### config.mk
export PLATFORM = ihp-sg13g2
export DESIGN_NAME = instr_fetch
export DESIGN_NICKNAME = d
export VERILOG_FILES = /design/src/rtl/instr_fetch.sv
export SDC_FILE = /design/constraint.sdc
export NUM_CORES = 1
export LEC_CHECK = 0
export ABC_AREA = 1
export BUFFER_PORTS_ARGS = -buffer_cell sg13g2_buf_2
export CAP_MARGIN = 0
export CELL_PAD_IN_SITES_DETAIL_PLACEMENT = 1
export CELL_PAD_IN_SITES_GLOBAL_PLACEMENT = 1
export CORE_MARGIN = 24
export CORE_UTILIZATION = 25
export CTS_BUF_LIST = sg13g2_buf_16
export CTS_CLUSTER_DIAMETER = 30
export DETAILED_ROUTE_END_ITERATION = 16
export PLACE_DENSITY = 0.66
export REMOVE_ABC_BUFFERS = 1
export SKIP_LAST_GASP = 1
export SYNTH_ARGS = -nofsm -noshare
export SYNTH_HDL_FRONTEND = slang
export SYNTH_SLANG_ARGS = --single-unit
### constraint.sdc
create_clock -name clk -period 4.87 [get_ports clk]
set_clock_uncertainty 0.1 [all_clocks]
set_input_delay 0.7305 -clock clk [delete_from_list [all_inputs] [get_ports clk]]
set_output_delay 0.7305 -clock clk [all_outputs]
set_load 0.05 [all_outputs]
### src/rtl/instr_fetch.sv
// Instruction fetch stage: owns the PC, drives the instruction SRAM and hands
// fetched words to decode over a valid/ready handshake.
module instr_fetch #(
  parameter logic [31:0] RESET_PC = 32'h0000_0000,
  parameter int          RD_LAT   = 1,
  parameter int          CNT_W    = 16
) (
  input  logic             clk,
  input  logic             rst_n,
  input  logic             en,
  input  logic             redirect_valid,
  input  logic [31:0]      redirect_pc,
  output logic             imem_cs,
  output logic             imem_oe,
  output logic             imem_we,
  output logic [31:0]      imem_addr,
  output logic [31:0]      imem_din,
  input  logic [31:0]      imem_dout,
  output logic             out_valid,
  input  logic             out_ready,
  output logic [31:0]      instr,
  output logic [31:0]      instr_pc,
  output logic [CNT_W-1:0] instr_count,
  output logic             misalign_err
);

  typedef enum logic [1:0] {
    IDLE,
    REQ,
    HOLD
  } state_t;

  localparam logic [3:0] LAST_WAIT = 4'(RD_LAT - 1);

  state_t      state;
  state_t      next_state;
  logic [31:0] pc;
  logic [3:0]  wait_cnt;
  logic        handshake;
  logic        fetch_done;

  assign handshake  = out_valid && out_ready;
  assign fetch_done = (state == REQ) && (wait_cnt == LAST_WAIT);

  // SRAM strobes come straight from the state register so no input can glitch them
  assign imem_cs   = (state == REQ);
  assign imem_oe   = (state == REQ);
  assign imem_we   = 1'b0;
  assign imem_din  = 32'h0000_0000;
  assign imem_addr = pc;

  always_ff @(posedge clk or negedge rst_n) begin
    if (!rst_n) begin
      state <= IDLE;
    end else begin
      state <= next_state;
    end
  end

  always_comb begin
    next_state = state;
    if (redirect_valid) begin
      next_state = en ? REQ : IDLE;
    end else begin
      case (state)
        IDLE:    if (en) next_state = REQ;
        REQ:     if (fetch_done) next_state = HOLD;
        HOLD:    if (handshake) next_state = en ? REQ : IDLE;
        default: next_state = IDLE;
      endcase
    end
  end

  // A redirect overrides any fetch completion, but an accept in the same cycle still counts
  always_ff @(posedge clk or negedge rst_n) begin
    if (!rst_n) begin
      pc           <= RESET_PC;
      wait_cnt     <= 4'd0;
      instr        <= 32'h0000_0000;
      instr_pc     <= 32'h0000_0000;
      out_valid    <= 1'b0;
      instr_count  <= '0;
      misalign_err <= 1'b0;
    end else begin
      if (handshake) begin
        instr_count <= instr_count + CNT_W'(1);
      end
      if (redirect_valid) begin
        pc        <= {redirect_pc[31:2], 2'b00};
        wait_cnt  <= 4'd0;
        out_valid <= 1'b0;
        if (redirect_pc[1:0] != 2'b00) begin
          misalign_err <= 1'b1;
        end
      end else begin
        case (state)
          IDLE: begin
            wait_cnt <= 4'd0;
          end
          REQ: begin
            if (fetch_done) begin
              instr     <= imem_dout;
              instr_pc  <= pc;
              pc        <= pc + 32'd4;
              out_valid <= 1'b1;
              wait_cnt  <= 4'd0;
            end else begin
              wait_cnt <= wait_cnt + 4'd1;
            end
          end
          HOLD: begin
            if (handshake) begin
              out_valid <= 1'b0;
            end
          end
          default: begin
            wait_cnt <= 4'd0;
          end
        endcase
      end
    end
  end

endmodule

---- Yosys cells after proc, flatten, opt, wreduce, memory -nomap -nowiden ----
Index checks and enable logic that the tools add are counted.
operators by class
  bitwise gates (word level) .............. 1
  reductions and logical operators ........ 13
  add/subtract/negate cells ............... 3
  mux-type cells .......................... 16
  eq/ne operators ......................... 6
operator list
  operator                                               number
  two-way mux 32 bit                                     3
  adder 32 x 3 -> 32 bit, second input constant          1
  adder 16 x 1 -> 16 bit, second input constant          1
  AND reduction 3 bit                                    3
  two-way mux 2 bit                                      4
  two-way mux 4 bit                                      2
  one-hot mux 4 bit (2 select lines)                     1
  inequality test 3 bit, second input constant           2
  one-hot mux 2 bit (3 select lines)                     1
  nonzero test 2 bit                                     3
  adder 4 x 1 -> 4 bit, second input constant            1
  zero test 4 bit                                        1
  two-way mux 1 bit                                      4
  AND reduction 2 bit                                    2
  inequality test 3 x 2 -> 1 bit, second input constant  1
  nonzero test 3 bit                                     1
  equality test 2 x 1 -> 1 bit, second input constant    1
  equality test 2 bit, second input constant             1
  logical AND 1 bit                                      2
  zero test 2 bit                                        1
  inequality test 2 bit, second input constant           1
  one-hot mux 1 bit (2 select lines)                     1
  NOT 1 bit                                              1
storage, ports and cells
  output and inout port bits .............. 149
  word-level logic and storage cells ...... 47
  bits in registers ....................... 120
  input bits .............................. 69

---- Logic depth before layout (Yosys ltp) ----
Gate-level depths: netlist of run 1.
  depth after elaboration ................. 5
  gate-level depth with buffers ........... 15
  mapped depth without buffers ............ 15

---- Worst setup path before layout of run 1 ----
Ideal clock, no wire load.
  kind .................................... reg-to-reg
  start ................................... reg pc[3], in the netlist imem_addr[3]
  end ..................................... reg pc[31], in the netlist imem_addr[31]
  setup slack ............................. 2,197 ps
  path buffers ............................ 0
  cell stages (with the launch flop) ...... 16
  arrival ................................. 2,454 ps
  path through ............................ dfrbpq_1 nand3_1 nor3_2 nand4_1 nor3_2 nand4_1 nor3_2 nand4_1 nor3_2 nand4_1 nor3_2 nand3_1 nand2_1 nand3_1 nand2_1 nand2_2
on the way
  cells in the longest elaborated chain, start to end .. 4
ends and longest elaborated chain
  what                      line  text
  start: declaration        37    logic [31:0] pc;
  start signal: assignment  89    pc <= {redirect_pc[31:2], 2'b00};
  start signal: assignment  104   pc <= pc + 32'd4;
  adder 32 x 3 -> 32 bit    104
  two-way mux 32 bit        101   if (fetch_done) begin
  two-way mux 32 bit        96    case (state)
  two-way mux 32 bit        88    if (redirect_valid) begin
No other way between the ends. The select of a mux whose other input is x is not followed.
A chain may end at the register's enable or synchronous reset.

---- Worst setup path in the final report of run 1 ----
Same ends and word-level chain as after synthesis.

==> results.ini, run 1 <==
[die]
num_rows=51
nWellTaps=0
initial_utilization_pct=25.36
die_width_um=243.4
io_pins=218
die_y_um=243.4
core_um2=37660
die_area_um2=59260

[clocking]
insertion_delay_ns=0.29
cts_resized=0
cts.htree.levels=5
ctsHoldBuffers=0
clockBufferDepth=3
cts_root_buf=buf_16
numCtsBuffers=49
clock_sinks=116
cts_tree=built
cts.clk_slew.worst_paths_ns=0.02
cts_setup_buffers=0

[place]
gp_congestion=0.5447
io_buffer_count=180
dp_hpwl_mm=21.11
dpl_cell_area_um2=11270

[logic_synthesis]
synth_ff_type=dfrbpq_1
avgSynthCellArea_um2=17.92
synth_area_um2=9549
synth_area_leaders=dfrbpq_1, mux2_1, buf_1
syn_inst=533
yosysSeqAreaShare_pct=59.51
ys_ff_latch=116
synthMostInstantiatedCell=dfrbpq_1
yosys.area.top_type_share_pct=59.51
yosys-top-cells-count=dfrbpq_1, buf_1, nand2_1, nor2_1, inv_1
synth_cell_types=26
yosysTopAreaCell=dfrbpq_1
ys.warnings.count=1

[critical_path]
worstSetupEndpointType=flip-flop
crit_arrival_ns=3.09
worstRegToRegCells=15
worstPathMaxFanout=5
required_ns=4.93
worstSetupPathType=flip-flop to flip-flop
start_kind=flip-flop

[global_routing]
gr-usage-all-layers_pct=5.913
grt_pass1_wl_mm=38.40
grt_max_degree=17
grt_overflow=0
grt_pass1_vias=4866
antenna_found_initial=0

[route]
wl_metal4_um=24
metal2_length_mm=14.04
vias_per_cell=5.407
drtAntennaViolNets=0
drc=0
dr_wl_metal3_mm=12.48
drt-initial-drc-count=150
dr.pass1.iters=4
post_drt_wl_per_cell_um=33.47
wl_mm=26.54
dr_total_vias=4288

[min_path]
hp-class=flip-flop to flip-flop
whs_path_depth=1

[layout]
seqCellArea_um2=5683
nNetsFinal=852
diodes=0
fill_cells=2597
area_growth_pct=42.01
design_area_um2=13560
multiInputGateArea_um2=3070
drive_gt1_share_pct=30.01

[sta]
setup_viol=0
tns_ns=0
tightest_slew_ns=0.3371
slew_violations=0
drv_fanout=1
relSlewSlack_pct=86.55
finalHoldViolCount=0
fin_crit_sh_pct=62.24
rsz0062_at_grt=false
period_minus_slack_ns=3.031
max_freq_mhz=329.9

[power_and_ir_drop]
p_sw_share_pct=25.85
internal_power_mw=3.226
combPwrFrac_pct=18.1
p_seq_share_pct=37.3
ir_drop_mv=4.252
p_switching_mw=1.125
leakage_nw=1552
clock_power_share_pct=44.6
power.density_nw_per_um2=321.0

[run]
drv_cap=0

[outcome]
status=finished, violations left
violations=max-fanout violations

-- state kept, by name, indices dropped and copies added (netlist names) --
signal and count:
imem_addr 30, misalign_err 1, instr_pc 30, wait_cnt 4, instr_count 16, out_valid 1, instr 32, state 2
-- critical path, stage by stage (launching register included) --
cell and delay (ns):
dfrbpq_1 0.21, nand3_1 0.21, nor3_2 0.18, nand4_1 0.23
nor3_2 0.19, nand4_1 0.25, nor3_2 0.20, nand4_1 0.31
nor3_2 0.20, nand4_1 0.31, nor3_2 0.19, nand3_1 0.13
nand2_1 0.06, nand3_1 0.07, nand2_1 0.05, nand2_2 0.04
-- per-layer routing --
metal	up-vias	global-route usage, %	part of all wire, %
Metal5	-	0	0
Metal4	0	0	0.090
Metal3	10	9.972	47
Metal2	1972	14.09	53
Metal1	2306	-	-
-- logic make-up (layout without fill, tap and decap cells) --
kind of cell | count (synthesis) | count (layout) | share of synthesized area, %
AO/OA/AOI/OAI | 83 | 83 | 8.506
XOR/XNOR | 16 | 16 | 2.432
AND/OR/NAND/NOR | 165 | 165 | 14.16
multiplexers | 37 | 37 | 7.050
flip-flops | 116 | 116 | 59.51
buffers and inverters | 115 | 339 | 8.266
other | 1 | 37 | 0.07601
-- worst paths after layout --
check,start,to,slack [ns]
hold / removal,misalign_err,misalign_err,0.18
setup / recovery,imem_addr[3],imem_addr[31],1.84
setup reg to reg,imem_addr[3],imem_addr[31],1.84
max in group asynchronous,rst_n,instr[29],3.00
hold reg to reg,misalign_err,misalign_err,0.18
min in group asynchronous,rst_n,instr_count[11],0.60
-- layout by cell type, fill, tap and decap left out --
cell type | synthesis | routed
nand2_2 | 1 | 1
a21oi_1 | 35 | 35
inv_2 | 1 | 1
a22oi_1 | 18 | 18
nor2b_1 | 5 | 5
mux2_2 | 1 | 1
buf_16 | 0 | 49
nand4_1 | 5 | 5
inv_4 | 1 | 1
tielo | 1 | 37
nor3_2 | 5 | 5
buf_2 | 0 | 180
nand2b_1 | 4 | 4
nand3_1 | 28 | 28
buf_1 | 56 | 43
nand3b_1 | 2 | 2
o21ai_1 | 25 | 25
nand2_1 | 55 | 55
xnor2_1 | 13 | 13
mux2_1 | 36 | 36
nor2_1 | 55 | 55
dfrbpq_1 | 116 | 116
a221oi_1 | 5 | 5
xor2_1 | 3 | 3
nor3_1 | 5 | 5
inv_1 | 53 | 65
-- metrics by stage --
stage,utilization (%),instances,hold WS (ns),total power [mW],worst slack (ns)
floorplan,-,509,0.1820,2.156,0.2607
global placement,29.93,732,0.1727,2.425,1.945
detailed placement,29.93,732,0.1758,2.435,1.780
CTS,36.01,793,0.1812,4.391,1.764
global route,36.01,793,0.2061,4.504,1.342
finish,36.01,793,0.1778,4.353,1.839
-- area by class of cell --
cell class,count,area share [%]
clock buffers,49,16.39
clock inverters,12,0.4817
inverters,55,2.261
multi-input cells,301,22.64
flip-flops and latches,116,41.91
tie cells,37,1.980
repair buffers,223,14.34
-- power by group through the flow --
stage               logic (mW)  clock network [mW]  registers, mW
finish                   0.788                1.94           1.63
global route             0.843                2.01           1.65
CTS                      0.803                1.96           1.63
detailed placement       0.798                   0           1.64
global placement         0.794                   0           1.63
floorplan                0.199                   0           1.96
(Power assumes the default switching activity.)
==> run 2, diff against run 1 <==
Settings changed: ABC_AREA 1 to 0, PLACE_DENSITY 0.66 to 0.64.
Clock period 4.87 ns to 3.2 ns, I/O delays scaled along.
==> run 2 against run 1 <==
  * The flow still finishes with violations (max-fanout violations)
  * First-iteration DRC count down 38%
  * Sequential cell count unchanged
  * Count of clock-buffer cells in the layout is the same
  * Critical path depth is 9 lower
  * Non-clock buffer count is the same
  * Global-route usage is 0.46 points lower
  * Setup slack worse by 0.66 ns
  * Clock power rose by 52%
  * Combinational power increased by 57%
  * Sequential power is 56% higher
  * Critical path type unchanged
  * Largest power group unchanged
==> results.ini, run 2 <==
[clocking]
ctsHoldBuffers=0  ; unchanged
cts_tree=built
cts.clk_slew.worst_paths_ns=0.02  ; about the same
cts.htree.levels=5  ; unchanged
insertion_delay_ns=0.28  ; about the same
cts_setup_buffers=0  ; unchanged
clockBufferDepth=3  ; unchanged
clock_sinks=116  ; unchanged
cts_root_buf=buf_16
cts_resized=0  ; unchanged
numCtsBuffers=49  ; unchanged

[critical_path]
slowest_stage=nor4_2
worstSetupPathType=flip-flop to flip-flop
path_cells=nor4_2 > nand2_1 > nor2_1 > buf_1 > buf_1 > mux2_1
worstSetupEndpointType=flip-flop
worstPathMaxFanout=8  ; +3
crit_top_cell=buf_1
slowest_delay_ns=0.34  ; +0.03 ns
crit_arrival_ns=2.09  ; -1.00 ns
start_kind=flip-flop
required_ns=3.26  ; -1.67 ns

[global_routing]
gr-usage-all-layers_pct=5.455  ; -0.46 points
grt_overflow=0  ; unchanged
grt_pass1_wl_mm=36.35  ; -5.3%
grt_max_degree=17  ; unchanged
grt_pass1_vias=4564  ; -6.2%
antenna_found_initial=0  ; unchanged

[logic_synthesis]
synth_compound_area_share_pct=3.555  ; -5.0 points
synth_cell_types=28  ; +7.7%
syn_inst=466  ; -13%
yosysTopAreaCell=dfrbpq_1
synth_xor_area_share_pct=7.222  ; +4.8 points
yosysSeqAreaShare_pct=57.70  ; -1.8 points
synth_ff_type=dfrbpq_1
synth-simple-area-share_pct=11.96  ; -2.2 points
synthMostInstantiatedCell=dfrbpq_1
ys.warnings.count=1  ; unchanged
synth_area_leaders=dfrbpq_1, mux2_1, xnor2_1
yosys-top-cells-count=dfrbpq_1, mux2_1, buf_1
avgSynthCellArea_um2=21.13  ; +18%
synth_comb_area_leader=multiplexers
ys_ff_latch=116  ; unchanged
yosys.area.top_type_share_pct=57.70  ; -1.8 points
synth_area_um2=9849  ; +3.1%
synthMuxAreaShare_pct=12.16  ; +5.1 points

[sta]
tns_ns=0  ; unchanged
finalHoldViolCount=0  ; unchanged
relSlewSlack_pct=81.50  ; -5.1 points
setup_viol=0  ; unchanged
max_freq_mhz=494.2  ; +50%
setup_ws_ns=1.176  ; -0.6624 ns
tightest_slew_ns=0.4639  ; +0.1268 ns
slew_violations=0  ; unchanged
drv_fanout=1  ; unchanged
fin_crit_sh_pct=63.24  ; +1.0 points
fin_hold_ws_ns=0.1845  ; +0.006632 ns
rsz0062_at_grt=false
period_minus_slack_ns=2.024  ; -1.008 ns

[die]
core_um2=38220  ; +1.5%
io_pins=218  ; unchanged
nWellTaps=0  ; unchanged
num_rows=51  ; unchanged
die_y_um=246.5  ; +1.2%
die_area_um2=60750  ; +2.5%
initial_utilization_pct=25.77  ; +0.42 points
die_width_um=246.5  ; +1.2%

[route]
vias_per_cell=5.466  ; +1.1%
drt-initial-drc-count=93  ; -38%
post_drt_wl_per_cell_um=34.74  ; +3.8%
drc=0  ; unchanged
dr_total_vias=3941  ; -8.1%
wl_mm=25.05  ; -5.6%
dr.pass1.iters=4  ; unchanged
drtAntennaViolNets=0  ; unchanged

[layout]
final_core_util_pct=35.85  ; -0.15 points
design_area_um2=13700  ; +1.0%
most-common-layout-cells=buf_2, dfrbpq_1, mux2_1
area_growth_pct=39.13
top_register=instr
layout_commonest_cell=buf_2
diodes=0  ; unchanged
fill_cells=2564  ; -1.3%
drive_gt1_share_pct=34.12  ; +4.1 points
largest_reg_flops=32  ; unchanged
nNetsFinal=780  ; -8.5%

[run]
drv_cap=0  ; unchanged

[place]
dp_hpwl_mm=19.95  ; -5.5%
io_buffer_count=180  ; unchanged
pre_cts_ws_ns=1.097  ; -0.6833 ns
gp_congestion=0.5754  ; +5.6%
dpl_cell_area_um2=11410  ; +1.3%

[power_and_ir_drop]
power.density_nw_per_um2=491.5  ; +53%
leakage_nw=1592  ; +2.6%
ir_drop_mv=3.642  ; -14%

[outcome]
violations=max-fanout violations
status=finished, violations left

[min_path]
hp-class=flip-flop to flip-flop

run 2: changes by cell type in the layout (fill, tap and decap cells not counted), moves of 19 or more:
| cell | before | now |
|---|---|---|
| mux2_1 | 36 | 66 |
| nor2_1 | 55 | 11 |
| xnor2_1 | 13 | 38 |
| inv_1 | 65 | 26 |
| nand3_1 | 28 | 9 |
| a21oi_1 | 35 | 4 |
run 2: logic make-up after synthesis:
| kind of cell | Yosys count |
|---|---|
| other cells | 1 |
| xor+xnor | 49 |
| flops | 116 |
| buf+inv | 79 |
| simple gates | 117 |
| compound gates | 38 |
| mux | 66 |
run 2: per-layer routing:
metal / vias to the layer above / wire length, µm / GRT usage (%)
Metal1: 2104 / - / -
Metal2: 1822 / 11920 / 11.71
Metal3: 15 / 13000 / 10.21
Metal4: 0 / 126 / 0
Metal5: - / 0 / 0
run 2: worst max-delay path: cells and delay by family, from the launching register on:
kind / cells / cell delay [ns]
and+or+nand+nor: 3 / 0.82
buffers and inverters: 2 / 0.56
DFF: 1 / 0.22
muxes: 1 / 0.21
run 2: through the flow:
step                      total power, mW  std cells
after floorplan                     3.396        437
after global placement              3.815        660
after detailed placement            3.823        660
after CTS                           6.792        721
after global routing                6.955        721
final                               6.734        721
run 2: worst paths after layout:
kind | to | start | slack (ns) | cells past startpoint
setup / recovery | instr[22] | wait_cnt[0] | 1.18 | 6
hold / removal | instr_count[15] | instr_count[15] | 0.18 | 1
setup reg to reg | instr[22] | wait_cnt[0] | 1.18 | 6
hold reg to reg | instr_count[15] | instr_count[15] | 0.18 | 1
max in group asynchronous | instr_count[4] | rst_n | 1.81 | 5
min in group asynchronous | instr_pc[28] | rst_n | 0.37 | 1
run 2: cell type report:
cell class	instances	area [µm²]	share of cell area, %
clock buffers	49	2223	16.22
clock inverters	12	65.32	0.4767
inverters	14	76.20	0.5561
multi-input cells	270	3436	25.08
flip-flops and latches	116	5683	41.47
tie cells	37	268.5	1.960
repair buffers	223	1950	14.23
run 2: power breakdown:
part,internal [mW],switching (mW)
Clock,2.22,0.716
Sequential,2.40,0.153
Combinational,0.391,0.849
==> run 3, diff against run 2 <==
Settings changed: PLACE_DENSITY 0.64 to 0.67.
Clock period 3.2 ns to 1.85 ns, I/O delays scaled along.
==> run 3 against run 2 <==
  * The run still ends with max-fanout violations unresolved
  * Final cell count increased by 1.4%
  * Hold slack got worse by 0.13 ns
  * Sequential share of layout area down 0.29 points
  * Critical endpoint is now imem_addr[24]
  * Cell area up 0.70%
  * Non-clock buffer count is 10 higher
  * Setup slack lost 0.99 ns
  * Clock power up 73%
  * Total power rose by 73%
==> results.ini, run 3 (same netlist as run 2, synthesis figures left out) <==
[sta]
fin_hold_ws_ns=0.05784  ; -0.1266 ns
max_freq_mhz=601.4  ; +22%
finalHoldViolCount=0  ; unchanged
relSlewSlack_pct=81.40  ; -0.10 points
tightest_slew_ns=0.4665  ; +0.002571 ns
drv_fanout=1  ; unchanged
slew_violations=0  ; unchanged
tns_ns=0  ; unchanged
setup_viol=0  ; unchanged
rsz0062_at_grt=false
fin_crit_sh_pct=89.88  ; +27 points
period_minus_slack_ns=1.663  ; -0.3608 ns

[place]
gp_congestion=0.5866  ; +1.9%
dp_hpwl_mm=21.00  ; +5.3%
io_buffer_count=180  ; unchanged

[route]
drc=0  ; unchanged
vias_per_cell=5.510  ; +0.81%
drt-initial-drc-count=153  ; +65%
dr.pass1.iters=4  ; unchanged
wl_mm=26.13  ; +4.3%
dr_total_vias=4028  ; +2.2%
post_drt_wl_per_cell_um=35.74  ; +2.9%
drtAntennaViolNets=0  ; unchanged

[critical_path]
worst-path-buf-inv=2  ; unchanged
worstSetupEndpointType=flip-flop
slowest_stage=nor4_2
crit_arrival_ns=1.73  ; -0.36 ns
path_delay_family=simple AND/OR/NAND/NOR gates
path_cells=nor4_2 > nand4_1 > buf_2 > buf_1 > nor3_1 > xnor2_1 > mux2_1
worstPathMaxFanout=8  ; unchanged
slowest_delay_ns=0.25  ; -0.09 ns
worstSetupPathType=flip-flop to flip-flop
start_kind=flip-flop
required_ns=1.92  ; -1.34 ns

[global_routing]
grt_overflow=0  ; unchanged
grt_pass1_wl_mm=37.88  ; +4.2%
gr-usage-all-layers_pct=5.646  ; +0.19 points
antenna_found_initial=0  ; unchanged
grt_pass1_vias=4694  ; +2.8%
grt_max_degree=17  ; unchanged

[clocking]
cts.htree.levels=5  ; unchanged
cts_tree=built
cts_resized=0  ; unchanged
clockBufferDepth=3  ; unchanged
numCtsBuffers=49  ; unchanged
ctsHoldBuffers=0  ; unchanged
clock_sinks=116  ; unchanged
cts_setup_buffers=0  ; unchanged
cts_root_buf=buf_16
cts.clk_slew.worst_paths_ns=0.02  ; about the same
insertion_delay_ns=0.29  ; about the same

[power_and_ir_drop]
ir_drop_mv=12.08  ; +230%
total_power_mw=11.65  ; +73%
power.density_nw_per_um2=844.6  ; +72%
leakage_nw=1588  ; -0.28%

[die]
die_y_um=246.5  ; unchanged
die_area_um2=60750  ; unchanged
num_rows=51  ; unchanged
die_width_um=246.5  ; unchanged
core_um2=38220  ; unchanged
initial_utilization_pct=25.77  ; unchanged
nWellTaps=0  ; unchanged
io_pins=218  ; unchanged

[layout]
drive_gt1_share_pct=34.61  ; +0.49 points
layout_commonest_cell=buf_2
largest_reg_flops=32  ; unchanged
nNetsFinal=790  ; +1.3%
most-common-layout-cells=buf_2, dfrbpq_1, mux2_1
multiInputGateArea_um2=3436  ; unchanged
seqCellArea_um2=5683  ; unchanged
diodes=0  ; unchanged
fill_cells=2570  ; +0.23%
top_register=instr
area_growth_pct=40.11

[outcome]
violations=max-fanout violations
status=finished, violations left

[min_path]
hp-class=primary input to flip-flop

[run]
drv_cap=0  ; unchanged

[run 3: metal layers]
layer,track usage (%),vias to the layer above,wire length (µm)
Metal2,13.06,1891,13460
Metal3,9.824,8,12650
Metal4,0,0,19
Metal5,0,-,0
Metal1,-,2129,-
[run 3: worst paths after layout]
path | slack, ns | end | from | cells past startpoint
worst min register to register | 0.19 | instr_count[15] | instr_count[15] | 1
worst max-delay path | 0.19 | imem_addr[24] | wait_cnt[1] | 7
max in group asynchronous | 0.86 | imem_addr[31] | rst_n | 4
worst min-delay path | 0.06 | imem_addr[2] | redirect_pc[2] | 3
min in group asynchronous | 0.15 | instr_pc[21] | rst_n | 1
worst max register to register | 0.19 | imem_addr[24] | wait_cnt[1] | 7
[run 3: where the power goes]
part           switching, mW  internal, mW
registers              0.260          4.15
clock network           1.23          3.85
logic                   1.48         0.683
total                   2.97          8.68
[run 3: area by class of cell]
| type | instances | area share, % |
|---|---|---|
| clock inverter | 12 | 0.4734 |
| tie | 37 | 1.946 |
| sequential | 116 | 41.18 |
| multi-input combinational | 270 | 24.90 |
| timing repair buffer | 233 | 14.83 |
| inverter | 14 | 0.5523 |
| clock buffer | 49 | 16.11 |
[run 3: through the flow]
stage	std cells	setup slack (ns)	utilization (%)	area (µm²)
floorplan	437	-2.024	-	9464
global placement	669	0.2183	30.10	11500
detailed placement	670	0.1964	30.12	11510
CTS	731	0.1969	36.11	13800
global route	731	0.1274	36.11	13800
finish	731	0.1871	36.11	13800
[run 3: worst reg2reg max path: cells and delay by family (launching register included)]
family / cells / stage delay, ns
muxes: 1 / 0.11
and+or+nand+nor: 3 / 0.59
DFF: 1 / 0.22
xor gates and xnor gates: 1 / 0.13
buffers and inverters: 2 / 0.40
